## src/rtl/pl_reset_sequencer.sv

```systemverilog
// PL reset sequencer: interconnect then staged peripheral reset release after a stable clock lock.
// Optional lock-wait timeout flag enabled by defining PL_RST_SEQ_LOCK_TIMEOUT_EN.
module pl_reset_sequencer #(
  parameter int unsigned NUM_PERIPH         = 4,
  parameter int unsigned LOCK_STABLE_CYCLES = 16,
  parameter int unsigned STAGE_GAP          = 8,
  parameter int unsigned SOFT_HOLD_CYCLES   = 32,
  parameter int unsigned TIMEOUT_CYCLES     = 4096
) (
  input  logic                  pl_clk0,
  input  logic                  pl0_resetn,
  input  logic                  clk_wiz_locked,
  input  logic                  soft_rst_req,
  output logic                  soft_rst_ack,
  output logic                  ic_resetn,
  output logic [NUM_PERIPH-1:0] periph_resetn,
  output logic                  seq_done,
  output logic [2:0]            state_dbg,
  output logic                  lock_timeout
);

  localparam int unsigned MAX_A   = (LOCK_STABLE_CYCLES > STAGE_GAP) ? LOCK_STABLE_CYCLES : STAGE_GAP;
  localparam int unsigned MAX_B   = (MAX_A > SOFT_HOLD_CYCLES) ? MAX_A : SOFT_HOLD_CYCLES;
  localparam int unsigned CNT_MAX = (MAX_B > TIMEOUT_CYCLES) ? MAX_B : TIMEOUT_CYCLES;
  localparam int unsigned CNT_W   = $clog2(CNT_MAX + 1);
  localparam int unsigned IDX_W   = (NUM_PERIPH > 1) ? $clog2(NUM_PERIPH) : 1;

  typedef enum logic [2:0] {
    ST_RESET          = 3'd0,
    ST_WAIT_LOCK      = 3'd1,
    ST_RELEASE_IC     = 3'd2,
    ST_RELEASE_PERIPH = 3'd3,
    ST_RUN            = 3'd4,
    ST_SOFT_HOLD      = 3'd5
  } state_t;

  logic [1:0]            lock_sync_q;
  logic                  locked_sync;
  state_t                state_q, state_d;
  logic [CNT_W-1:0]      cnt_q, cnt_d, cnt_inc;
  logic [IDX_W-1:0]      idx_q, idx_d, rel_idx;
  logic                  rel;
  logic                  ic_q, ic_d;
  logic [NUM_PERIPH-1:0] periph_q, periph_d;
  logic                  done_q, done_d;
  logic                  ack_q, ack_d;
  logic                  soft_q, soft_d;

  // Two-flop synchronizer for the asynchronous clock-wizard lock
  always_ff @(posedge pl_clk0 or negedge pl0_resetn) begin
    if (!pl0_resetn) lock_sync_q <= 2'b00;
    else             lock_sync_q <= {lock_sync_q[0], clk_wiz_locked};
  end
  assign locked_sync = lock_sync_q[1];

  // Next-state and next-output decode
  always_comb begin
    state_d  = state_q;
    cnt_d    = cnt_q;
    idx_d    = idx_q;
    ic_d     = ic_q;
    periph_d = periph_q;
    done_d   = done_q;
    soft_d   = soft_q;
    ack_d    = ack_q & soft_rst_req;
    cnt_inc  = (cnt_q == CNT_W'(CNT_MAX)) ? cnt_q : cnt_q + CNT_W'(1);
    rel      = 1'b0;
    rel_idx  = '0;

    case (state_q)
      ST_RESET: state_d = ST_WAIT_LOCK;
      ST_WAIT_LOCK: begin
        ic_d     = 1'b0;
        periph_d = '0;
        done_d   = 1'b0;
        if (!locked_sync) begin
          cnt_d = '0;
        end else if (cnt_q == CNT_W'(LOCK_STABLE_CYCLES)) begin
          state_d = ST_RELEASE_IC;
          ic_d    = 1'b1;
          cnt_d   = '0;
        end else begin
          cnt_d = cnt_inc;
        end
      end
      ST_RELEASE_IC: begin
        if (cnt_q == CNT_W'(STAGE_GAP - 1)) rel = 1'b1;
        else                                cnt_d = cnt_inc;
      end
      ST_RELEASE_PERIPH: begin
        rel_idx = idx_q;
        if (cnt_q == CNT_W'(STAGE_GAP - 1)) rel = 1'b1;
        else                                cnt_d = cnt_inc;
      end
      ST_RUN: begin
        done_d = 1'b1;
        if (soft_rst_req && !ack_q) begin
          state_d  = ST_SOFT_HOLD;
          periph_d = '0;
          done_d   = 1'b0;
          soft_d   = 1'b1;
          cnt_d    = '0;
        end
      end
      ST_SOFT_HOLD: begin
        periph_d = '0;
        done_d   = 1'b0;
        if (cnt_q == CNT_W'(SOFT_HOLD_CYCLES - 1)) rel = 1'b1;
        else                                       cnt_d = cnt_inc;
      end
      default: state_d = ST_RESET;
    endcase

    // Release one peripheral bit; the last one lands in RUN
    if (rel) begin
      cnt_d             = '0;
      periph_d[rel_idx] = 1'b1;
      if (rel_idx == IDX_W'(NUM_PERIPH - 1)) begin
        state_d = ST_RUN;
        done_d  = 1'b1;
        idx_d   = '0;
        ack_d   = ack_d | soft_q;
        soft_d  = 1'b0;
      end else begin
        state_d = ST_RELEASE_PERIPH;
        idx_d   = rel_idx + IDX_W'(1);
      end
    end

    // Lock loss overrides everything, including a soft request
    if (!locked_sync && (state_q inside {ST_RELEASE_IC, ST_RELEASE_PERIPH, ST_RUN, ST_SOFT_HOLD})) begin
      state_d  = ST_WAIT_LOCK;
      ic_d     = 1'b0;
      periph_d = '0;
      done_d   = 1'b0;
      cnt_d    = '0;
      idx_d    = '0;
      soft_d   = 1'b0;
      ack_d    = ack_q & soft_rst_req;
    end
  end

  always_ff @(posedge pl_clk0 or negedge pl0_resetn) begin
    if (!pl0_resetn) begin
      state_q  <= ST_RESET;
      cnt_q    <= '0;
      idx_q    <= '0;
      ic_q     <= 1'b0;
      periph_q <= '0;
      done_q   <= 1'b0;
      ack_q    <= 1'b0;
      soft_q   <= 1'b0;
    end else begin
      state_q  <= state_d;
      cnt_q    <= cnt_d;
      idx_q    <= idx_d;
      ic_q     <= ic_d;
      periph_q <= periph_d;
      done_q   <= done_d;
      ack_q    <= ack_d;
      soft_q   <= soft_d;
    end
  end

  assign ic_resetn     = ic_q;
  assign periph_resetn = periph_q;
  assign seq_done      = done_q;
  assign soft_rst_ack  = ack_q;
  assign state_dbg     = state_q;

`ifdef PL_RST_SEQ_LOCK_TIMEOUT_EN
  logic [CNT_W-1:0] tmo_cnt_q;
  logic             tmo_flag_q;

  // Lock-wait watchdog; flag is sticky until pl0_resetn
  always_ff @(posedge pl_clk0 or negedge pl0_resetn) begin
    if (!pl0_resetn) begin
      tmo_cnt_q  <= '0;
      tmo_flag_q <= 1'b0;
    end else if (state_q == ST_WAIT_LOCK) begin
      if (tmo_cnt_q != CNT_W'(TIMEOUT_CYCLES)) tmo_cnt_q <= tmo_cnt_q + CNT_W'(1);
      if (tmo_cnt_q == CNT_W'(TIMEOUT_CYCLES - 1)) tmo_flag_q <= 1'b1;
    end else begin
      tmo_cnt_q <= '0;
    end
  end
  assign lock_timeout = tmo_flag_q;
`else
  assign lock_timeout = 1'b0;
`endif

endmodule

```

## config.mk

```make
export PLATFORM = asap7
export DESIGN_NAME = pl_reset_sequencer
export DESIGN_NICKNAME = d
export VERILOG_FILES = /design/src/rtl/pl_reset_sequencer.sv
export SDC_FILE = /design/constraint.sdc
export NUM_CORES = 1
export LEC_CHECK = 0
export BUFFER_PORTS_ARGS = -buffer_cell BUFx2_ASAP7_75t_R
export CORE_MARGIN = 2
export CORE_UTILIZATION = 53
export CORNER = WC
export DETAILED_ROUTE_END_ITERATION = 8
export MAX_ROUTING_LAYER = M5
export PLACE_DENSITY_LB_ADDON = 0.12
export SLEW_MARGIN = 10
export SYNTH_ARGS = -nofsm -noshare
export SYNTH_HDL_FRONTEND = slang
export SYNTH_SLANG_ARGS = --single-unit
```

## constraint.sdc

```tcl
# times in ps, capacitances in fF
create_clock -name pl_clk0 -period 410 [get_ports pl_clk0]
set_input_delay 41 -clock pl_clk0 [delete_from_list [all_inputs] [get_ports pl_clk0]]
set_output_delay 41 -clock pl_clk0 [all_outputs]
set_load 3 [all_outputs]
```

==> reports/qor.yml, run 1 <==
routing:
  total_wirelength_um: 532
  dr.pass1.iters: 3
  detail_route.drc_violations: 0
  detail-route-antenna-nets: 0
  drt_iter0_drc: 25
  overall_via_count_from_detail_route: 2058
  detail_route.wl_per_cell_um: 1.65
  viasPerCell: 6.37
timing:
  worst_slew_margin_rel_pct: 40.7
  timing_worst_slew_pin_value_ps: 190
  setup_slack_ps: -55.6
  period_share_pct: 114
  max_freq_ghz: 2.15
  clock-skew-final_ps: 9.79
  rsz_0062_raised_after_global_routing: "true"
  timing.final.hold_violations: 0
  final_max_slew_viol_count: 0
  period_minus_slack_ps: 466
  setup_viol: 24
global_routing:
  global_route.usage.total_pct: 7.61
  first_global_vias: 1918
  grt_start_max_net_pins: 29
  grt_pass1_wl_um: 876
  grt-ovfl-total: 0
placement:
  globalplace.congestion: 0.612
  place.port_buffers: 13
  dpl-instance-area_um2: 30.0
  dpl.hpwl_um: 386
setup_path:
  crit_start: "cnt_q[2]"
  crit_path_cell_trace: "OR4x1 -> OR5x1 -> AO21x2 -> AO32x1 -> OR3x1 -> AND2x2"
  critPathMaxFanout: 8
  setup.worst_path.class: "flip-flop to flip-flop"
  slowest_stage: "DFFASRHQNx1_ASAP7_75t_R"
  cp_top_family: "simple AND/OR/NAND/NOR gates"
  rr_worst_depth: 6
  worstReg2RegEnd: "state_dbg[1]"
  crit_path_launch_type: "flip-flop"
  cpPeakStageDelay_ps: 117
  critical_path.endpoint_type: "flip-flop"
  worst_reg2reg_startpoint: "cnt_q[2]"
  critical_path_required_ps: 488
  worst_ep_arrival_time_ps: 544
  r2r_slack_ps: -56
  cp.buffers_inverters: 0
cells_and_area:
  stdcell_area_um2: 32.8
  reg_area_um2: 10.6
  layout.core_utilization_pct: 76.3
  finalNetCount: 280
  fill_cell_total_of_the_finished_layout: 229
  drive_above_1_share_pct: 44.0
  area_delta_synth_final_pct: 38.1
  multiInputGateArea_um2: 12.2
  antenna_cells_inserted: 0
logic_synthesis:
  synth-xor-area-share_pct: 2.02
  synthesis.yosys.warnings: 1
  netlist_instances: 172
  synth-adder-area-share_pct: 0
  top_post_synthesis_cells_by_area: "DFFASRHQNx1_ASAP7_75t_R, OR3x1_ASAP7_75t_R, AO21x1_ASAP7_75t_R"
  netlist_area_um2: 23.8
  synth_largest_type_area_fraction_pct: 44.7
  synth.largest_area_cell: "DFFASRHQNx1_ASAP7_75t_R"
  synth.ff_latch_count: 28
  area_fraction_in_and_or_nand_and_nor_cells_after_synthesis_pct: 28.6
  postSynthAreaPerCell_um2: 0.138
  async_flop_share_pct: 100
  synth_cell_types: 32
  synth.yosys.seq_area_share_pct: 44.7
  top_cells_by_instance_count_after_synthesis: "DFFASRHQNx1_ASAP7_75t_R, INVx1_ASAP7_75t_R, OR3x1_ASAP7_75t_R, AO21x1_ASAP7_75t_R, NAND2x1_ASAP7_75t_R"
  ys.flop_type: "DFFASRHQNx1_ASAP7_75t_R"
  synth_most_common_cell: "DFFASRHQNx1_ASAP7_75t_R"
  synthesized_area_fraction_occupied_by_ao_oa_aoi_and_oai_cells_pct: 18.0
  synth_comb_area_leader: "simple AND/OR/NAND/NOR gates"
power_and_ir_drop:
  p_per_area_mw_per_mm2: 7020
  ir_worst_vdd_mv: 1.71
  power.static_leakage_nw: 399
clocking:
  clk_root_buffer_cell: "BUFx2_ASAP7_75t_R"
  worstSkewPairLatency_ps: 78
  cts.path.max_buffers: 2
  htreeDepth: 1
  tritoncts_num_sinks: 28
  tritoncts: "built"
  cts_inserted_buffers: 3
  cts.clk_slew.worst_paths_ps: 73
die:
  initial_utilization_pct: 55.2
  floorplan.io_pins: 15
  std_cell_rows: 24
  design.core.area_um2: 43.0
  die-height_um: 10.7
  die_w_um: 10.7
  floorplan.die_area_um2: 114
status:
  failed_checks: "negative setup slack"
  outcome: "complete, but fails checks"
worst_hold_path:
  min-delay-path-class: "primary input to asynchronous set/reset pin"
job:
  max_cap_viol_count: 0
[worst register-to-register path, delay by kind of cell (launching register included)]
family,cells,stage delay (ps)
DFF,1,117
AOI/OAI and AO/OA,2,124
and+or+nand+nor,4,225
[cell usage in the layout (no fill, tap or decap), types with 3 or more instances in the layout]
cell	Yosys	routed
BUFx2_ASAP7_75t_R	6	65
DFFASRHQNx1_ASAP7_75t_R	28	28
TIEHIx1_ASAP7_75t_R	1	28
INVx1_ASAP7_75t_R	20	19
BUFx3_ASAP7_75t_R	0	14
OR3x1_ASAP7_75t_R	14	13
AO21x1_ASAP7_75t_R	13	13
NAND2x1_ASAP7_75t_R	13	11
OA21x2_ASAP7_75t_R	7	7
OAI21x1_ASAP7_75t_R	6	6
NOR2x1_ASAP7_75t_R	5	5
OR4x1_ASAP7_75t_R	5	5
AND3x1_ASAP7_75t_R	5	5
AND3x2_ASAP7_75t_R	5	5
OR5x1_ASAP7_75t_R	4	4
AND4x1_ASAP7_75t_R	5	4
AOI21x1_ASAP7_75t_R	4	4
OR2x2_ASAP7_75t_R	4	4
XOR2x2_ASAP7_75t_R	3	3
AND2x2_ASAP7_75t_R	6	3
AND2x4_ASAP7_75t_R	0	3
[how the worst max path moves through the flow]
stage,to,slack (ps),cells past startpoint
floorplan,state_dbg[1],-61,6
global placement,cnt_q[6],-53,7
detailed placement,cnt_q[4],-57,6
CTS,state_dbg[0],-52,6
global route,state_dbg[0],-64,6
finish,state_dbg[1],-56,6
[state kept, by name, indices dropped and copies added (netlist names)]
register / flops
periph_resetn: 4
lock_sync_q: 2
soft_rst_ack: 1
ic_resetn: 1
state_dbg: 3
cnt_q: 13
seq_done: 1
soft_q: 1
idx_q: 2
[area by class of cell]
cell class                      instances  area share [%]
Timing Repair Buffer                   78            18.4
Tap cell                               48            4.26
Multi-Input combinational cell        115            37.1
Inverter                               21            2.89
Tie cell                               29            3.86
Sequential cell                        28            32.3
Clock buffer                            4            1.20
[through the flow]
step                      power [W]  hold WS [ps]  cells  setup TNS [ps]  setup WS (ps)
after global placement     0.000181          48.2    295            -784          -53.3
after floorplan            0.000153          12.8    199            -995          -60.7
after CTS                  0.000224          7.07    318            -734          -51.9
after detailed placement   0.000184          47.9    295            -878          -57.5
after global routing       0.000238          5.73    323           -1145          -63.9
final                      0.000230          4.57    323            -928          -55.6
[metal layers]
metal | vias up | part of all wire (%) | track usage [%] | routed length (um)
M7 | - | 0 | - | 0
M6 | 0 | 0 | - | 0
M5 | 0 | 1.1 | 1.11 | 6
M4 | 12 | 11 | 1.54 | 58
M3 | 144 | 53 | 13.0 | 280
M2 | 1121 | 35 | 12.3 | 186
M1 | 781 | - | - | -
[where the power goes]
| group | switching [W] | internal, W |
|---|---|---|
| logic | 0.0000734 | 0.0000691 |
| registers | 0.00000541 | 0.0000512 |
| clock network | 0.0000184 | 0.0000124 |
| total | 0.0000973 | 0.000133 |
[cells by family after synthesis]
family	count (synthesis)
AO/OA/AOI/OAI	40
other	2
buffers and inverters	28
AND/OR/NAND/NOR	71
flip-flops	28
XOR/XNOR	3
[repair_timing]
| item | CTS | global route |
|---|---|---|
| endpoints found under the setup margin | 24 | 24 |
| hold buffers | 5 | 0 |
| cloned | 1 | 0 |
| setup buffers | 13 | 5 |
| hold endpoints to repair | 30 | 0 |
| pin swaps | 24 | 12 |
| resized for setup | 12 | 4 |
Power figures use the tool's default switching activity.
==> run 2: changes to the inputs <==
CORE_UTILIZATION = 55   (was 53)
CTS_BUF_LIST = BUFx8_ASAP7_75t_R   (was unset)
==> run 2 against run 1 <==
The flow still finishes with violations (negative setup slack). Core utilization up 5.3 points. Highest routed layer unchanged. Largest power group unchanged. Critical path type unchanged. Largest cell class unchanged. Fmax up 2.4%. Final area about the same. Clock power up 30%. Setup slack better by 11 ps. First-iteration DRC count up 4.0%. Non-clock buffer count up 1. Cell count down 0.31%. Register-to-register slack better by 11 ps.
==> reports/qor.yml, run 2 (same netlist as run 1, synthesis figures left out) <==
clocking:
  cts.path.max_buffers: 2  # unchanged
  cts.clk_slew.worst_paths_ps: 29  # was 73 ps
  tritoncts_num_sinks: 28  # unchanged
  worstSkewPairLatency_ps: 67  # was 78 ps
  cts_inserted_buffers: 3  # unchanged
  clk_root_buffer_cell: "BUFx8_ASAP7_75t_R"  # was BUFx2_ASAP7_75t_R
  htreeDepth: 1  # unchanged
  tritoncts: "built"  # unchanged
routing:
  detail_route.drc_violations: 0  # unchanged
  total_wirelength_um: 513  # was 532 um
  detail-route-antenna-nets: 0  # unchanged
  viasPerCell: 6.23  # was 6.37
  overall_via_count_from_detail_route: 2005  # was 2,058
  detail_route.wl_per_cell_um: 1.59  # was 1.65 um
  drt_iter0_drc: 26  # was 25
  dr.pass1.iters: 4  # was 3
placement:
  place.port_buffers: 13  # unchanged
  dpl.hpwl_um: 381  # was 386 um
  dp_cells: 301  # was 295
  globalplace.congestion: 0.560  # was 0.612
  dpl-instance-area_um2: 30.5  # was 30.0 um2
setup_path:
  cpPeakStageDelay_ps: 105  # was 117 ps
  crit_path_launch_type: "flip-flop"  # unchanged
  critical_path_required_ps: 451  # was 488 ps
  cp.buffers_inverters: 0  # unchanged
  crit_start: "cnt_q[1]"  # was cnt_q[2]
  crit_path_cell_trace: "OR3x1 -> OR5x1 -> AO21x2 -> AO32x1 -> NAND2x1 -> OA21x2"  # was OR4x1 -> OR5x1 -> AO21x2 -> AO32x1 -> OR3x1 -> AND2x2
  slowest_stage: "DFFASRHQNx1_ASAP7_75t_R"  # unchanged
  worst_ep_arrival_time_ps: 495  # was 544 ps
  worst_reg2reg_startpoint: "cnt_q[1]"  # was cnt_q[2]
  setup.worst_path.class: "flip-flop to flip-flop"  # unchanged
  cp_top_family: "simple AND/OR/NAND/NOR gates"  # unchanged
  critPathMaxFanout: 7  # was 8
  critical_path.endpoint_type: "flip-flop"  # unchanged
global_routing:
  grt_pass1_wl_um: 835  # was 876 um
  first_global_vias: 1826  # was 1,918
  global_route.usage.total_pct: 7.33  # was 7.61%
  grt_start_max_net_pins: 29  # unchanged
  grt-ovfl-total: 0  # unchanged
cells_and_area:
  stdcell_area_um2: 32.8  # about the same
  finalNetCount: 281  # was 280
  number_of_flip_flops_in_the_largest_register: 13  # unchanged
  area_delta_synth_final_pct: 38.0  # was 38.1%
  layout.core_utilization_pct: 81.5  # was 76.3%
  fin_cells: 322  # was 323
  antenna_cells_inserted: 0  # unchanged
  layout.cells.most_common_list: "BUFx2_ASAP7_75t_R, DFFASRHQNx1_ASAP7_75t_R, TIEHIx1_ASAP7_75t_R"  # unchanged
  most_common_cell_after_layout_fill_and_taps_aside: "BUFx2_ASAP7_75t_R"  # unchanged
  drive_above_1_share_pct: 43.5  # was 44.0%
  registers.top_by_ff_count: "cnt_q"  # unchanged
status:
  failed_checks: "negative setup slack"  # unchanged
  outcome: "complete, but fails checks"  # unchanged
timing:
  timing.final.hold_violations: 0  # unchanged
  final_max_slew_viol_count: 0  # unchanged
  setup_viol: 24  # unchanged
  setup_slack_ps: -44.5  # was -55.6 ps
  period_minus_slack_ps: 455  # was 466 ps
  max_freq_ghz: 2.20  # was 2.15 GHz
  clock-skew-final_ps: 4.27  # was 9.79 ps
  period_share_pct: 111  # was 114%
  worst_slew_margin_rel_pct: 42.1  # was 40.7%
  timing_worst_slew_pin_value_ps: 185  # was 190 ps
  rsz_0062_raised_after_global_routing: "true"  # unchanged
job:
  max_cap_viol_count: 0  # unchanged
die:
  die-height_um: 10.6  # was 10.7 um
  std_cell_rows: 23  # was 24
  die_w_um: 10.6  # was 10.7 um
  design.core.area_um2: 40.2  # was 43.0 um2
  initial_utilization_pct: 59.1  # was 55.2%
  floorplan.io_pins: 15  # unchanged
  floorplan.die_area_um2: 112  # was 114 um2
power_and_ir_drop:
  p_per_area_mw_per_mm2: 7550  # was 7020 mW/mm2
  p_sw_share_pct: 40.3  # was 42.2%
  switching_component_of_the_power_w: 0.0000997  # was 0.0000973 W
  fin_total_pwr_w: 0.000248  # was 0.000230 W
  power.combinational.fraction_pct: 60.3  # was 62.0%
  p_seq_share_pct: 23.5  # was 24.6%
  internal-power_w: 0.000148  # was 0.000133 W
  power_frac_clock_pct: 16.2  # was 13.4%
  power.static_leakage_nw: 403  # was 399 nW
  ir_worst_vdd_mv: 4.00  # was 1.71 mV
worst_hold_path:
  min-delay-path-class: "primary input to asynchronous set/reset pin"  # unchanged
run 2: worst paths after layout:
path | endpoint | cells past startpoint | slack (ps)
worst max-delay path | state_dbg[0] | 6 | -45
worst min-delay path | periph_resetn[0] | 1 | 1
worst max register to register | state_dbg[0] | 6 | -45
worst min register to register | lock_sync_q[1] | 1 | 71
max in group asynchronous | cnt_q[8] | 1 | 365
min in group pl_clk0 | soft_rst_ack | 2 | 7
run 2: metrics by stage:
stage	worst slack [ps]	hold slack (ps)	TNS, ps
after floorplan	-60.7	12.8	-995
after global placement	-47.4	48.1	-699
after detailed placement	-47.3	48.1	-726
after CTS	-40.0	7.05	-537
after global routing	-53.4	7.80	-820
final	-44.5	1.29	-619
run 2: layout make-up:
class | instances | area, um2
clock inverter | 1 | 0.0729
multi-input combinational | 115 | 11.9
inverter | 21 | 0.933
clock buffer | 3 | 0.525
tie | 29 | 1.27
fill | 193 | 7.44
timing repair buffer | 79 | 6.15
sequential | 28 | 10.6
tap | 46 | 1.34
run 2: what timing repair did:
| action | 4_1_cts | 5_1_grt |
|---|---|---|
| setup endpoints to repair | 24 | 24 |
| setup buffers | 7 | 7 |
| resized for setup | 13 | 6 |
| hold buffers | 2 | 0 |
| hold endpoints to repair | 1 | 0 |
| pin swaps | 25 | 20 |
| gates cloned | 1 | 0 |
run 2: metal layers:
layer,wire length (um),up-vias,GRT usage (%)
M7,0,-,-
M6,0,0,-
M5,7,0,0.969
M4,50,21,1.67
M3,275,133,12.0
M2,180,1068,12.4
M1,-,783,-
run 2: power by group through the flow:
stage	logic [W]	registers, W	clock network, W
finish	0.000149	0.0000581	0.0000401
global route	0.000156	0.0000585	0.0000422
CTS	0.000140	0.0000579	0.0000403
detailed placement	0.000133	0.0000590	0
global placement	0.000130	0.0000588	0
floorplan	0.0000948	0.0000587	0
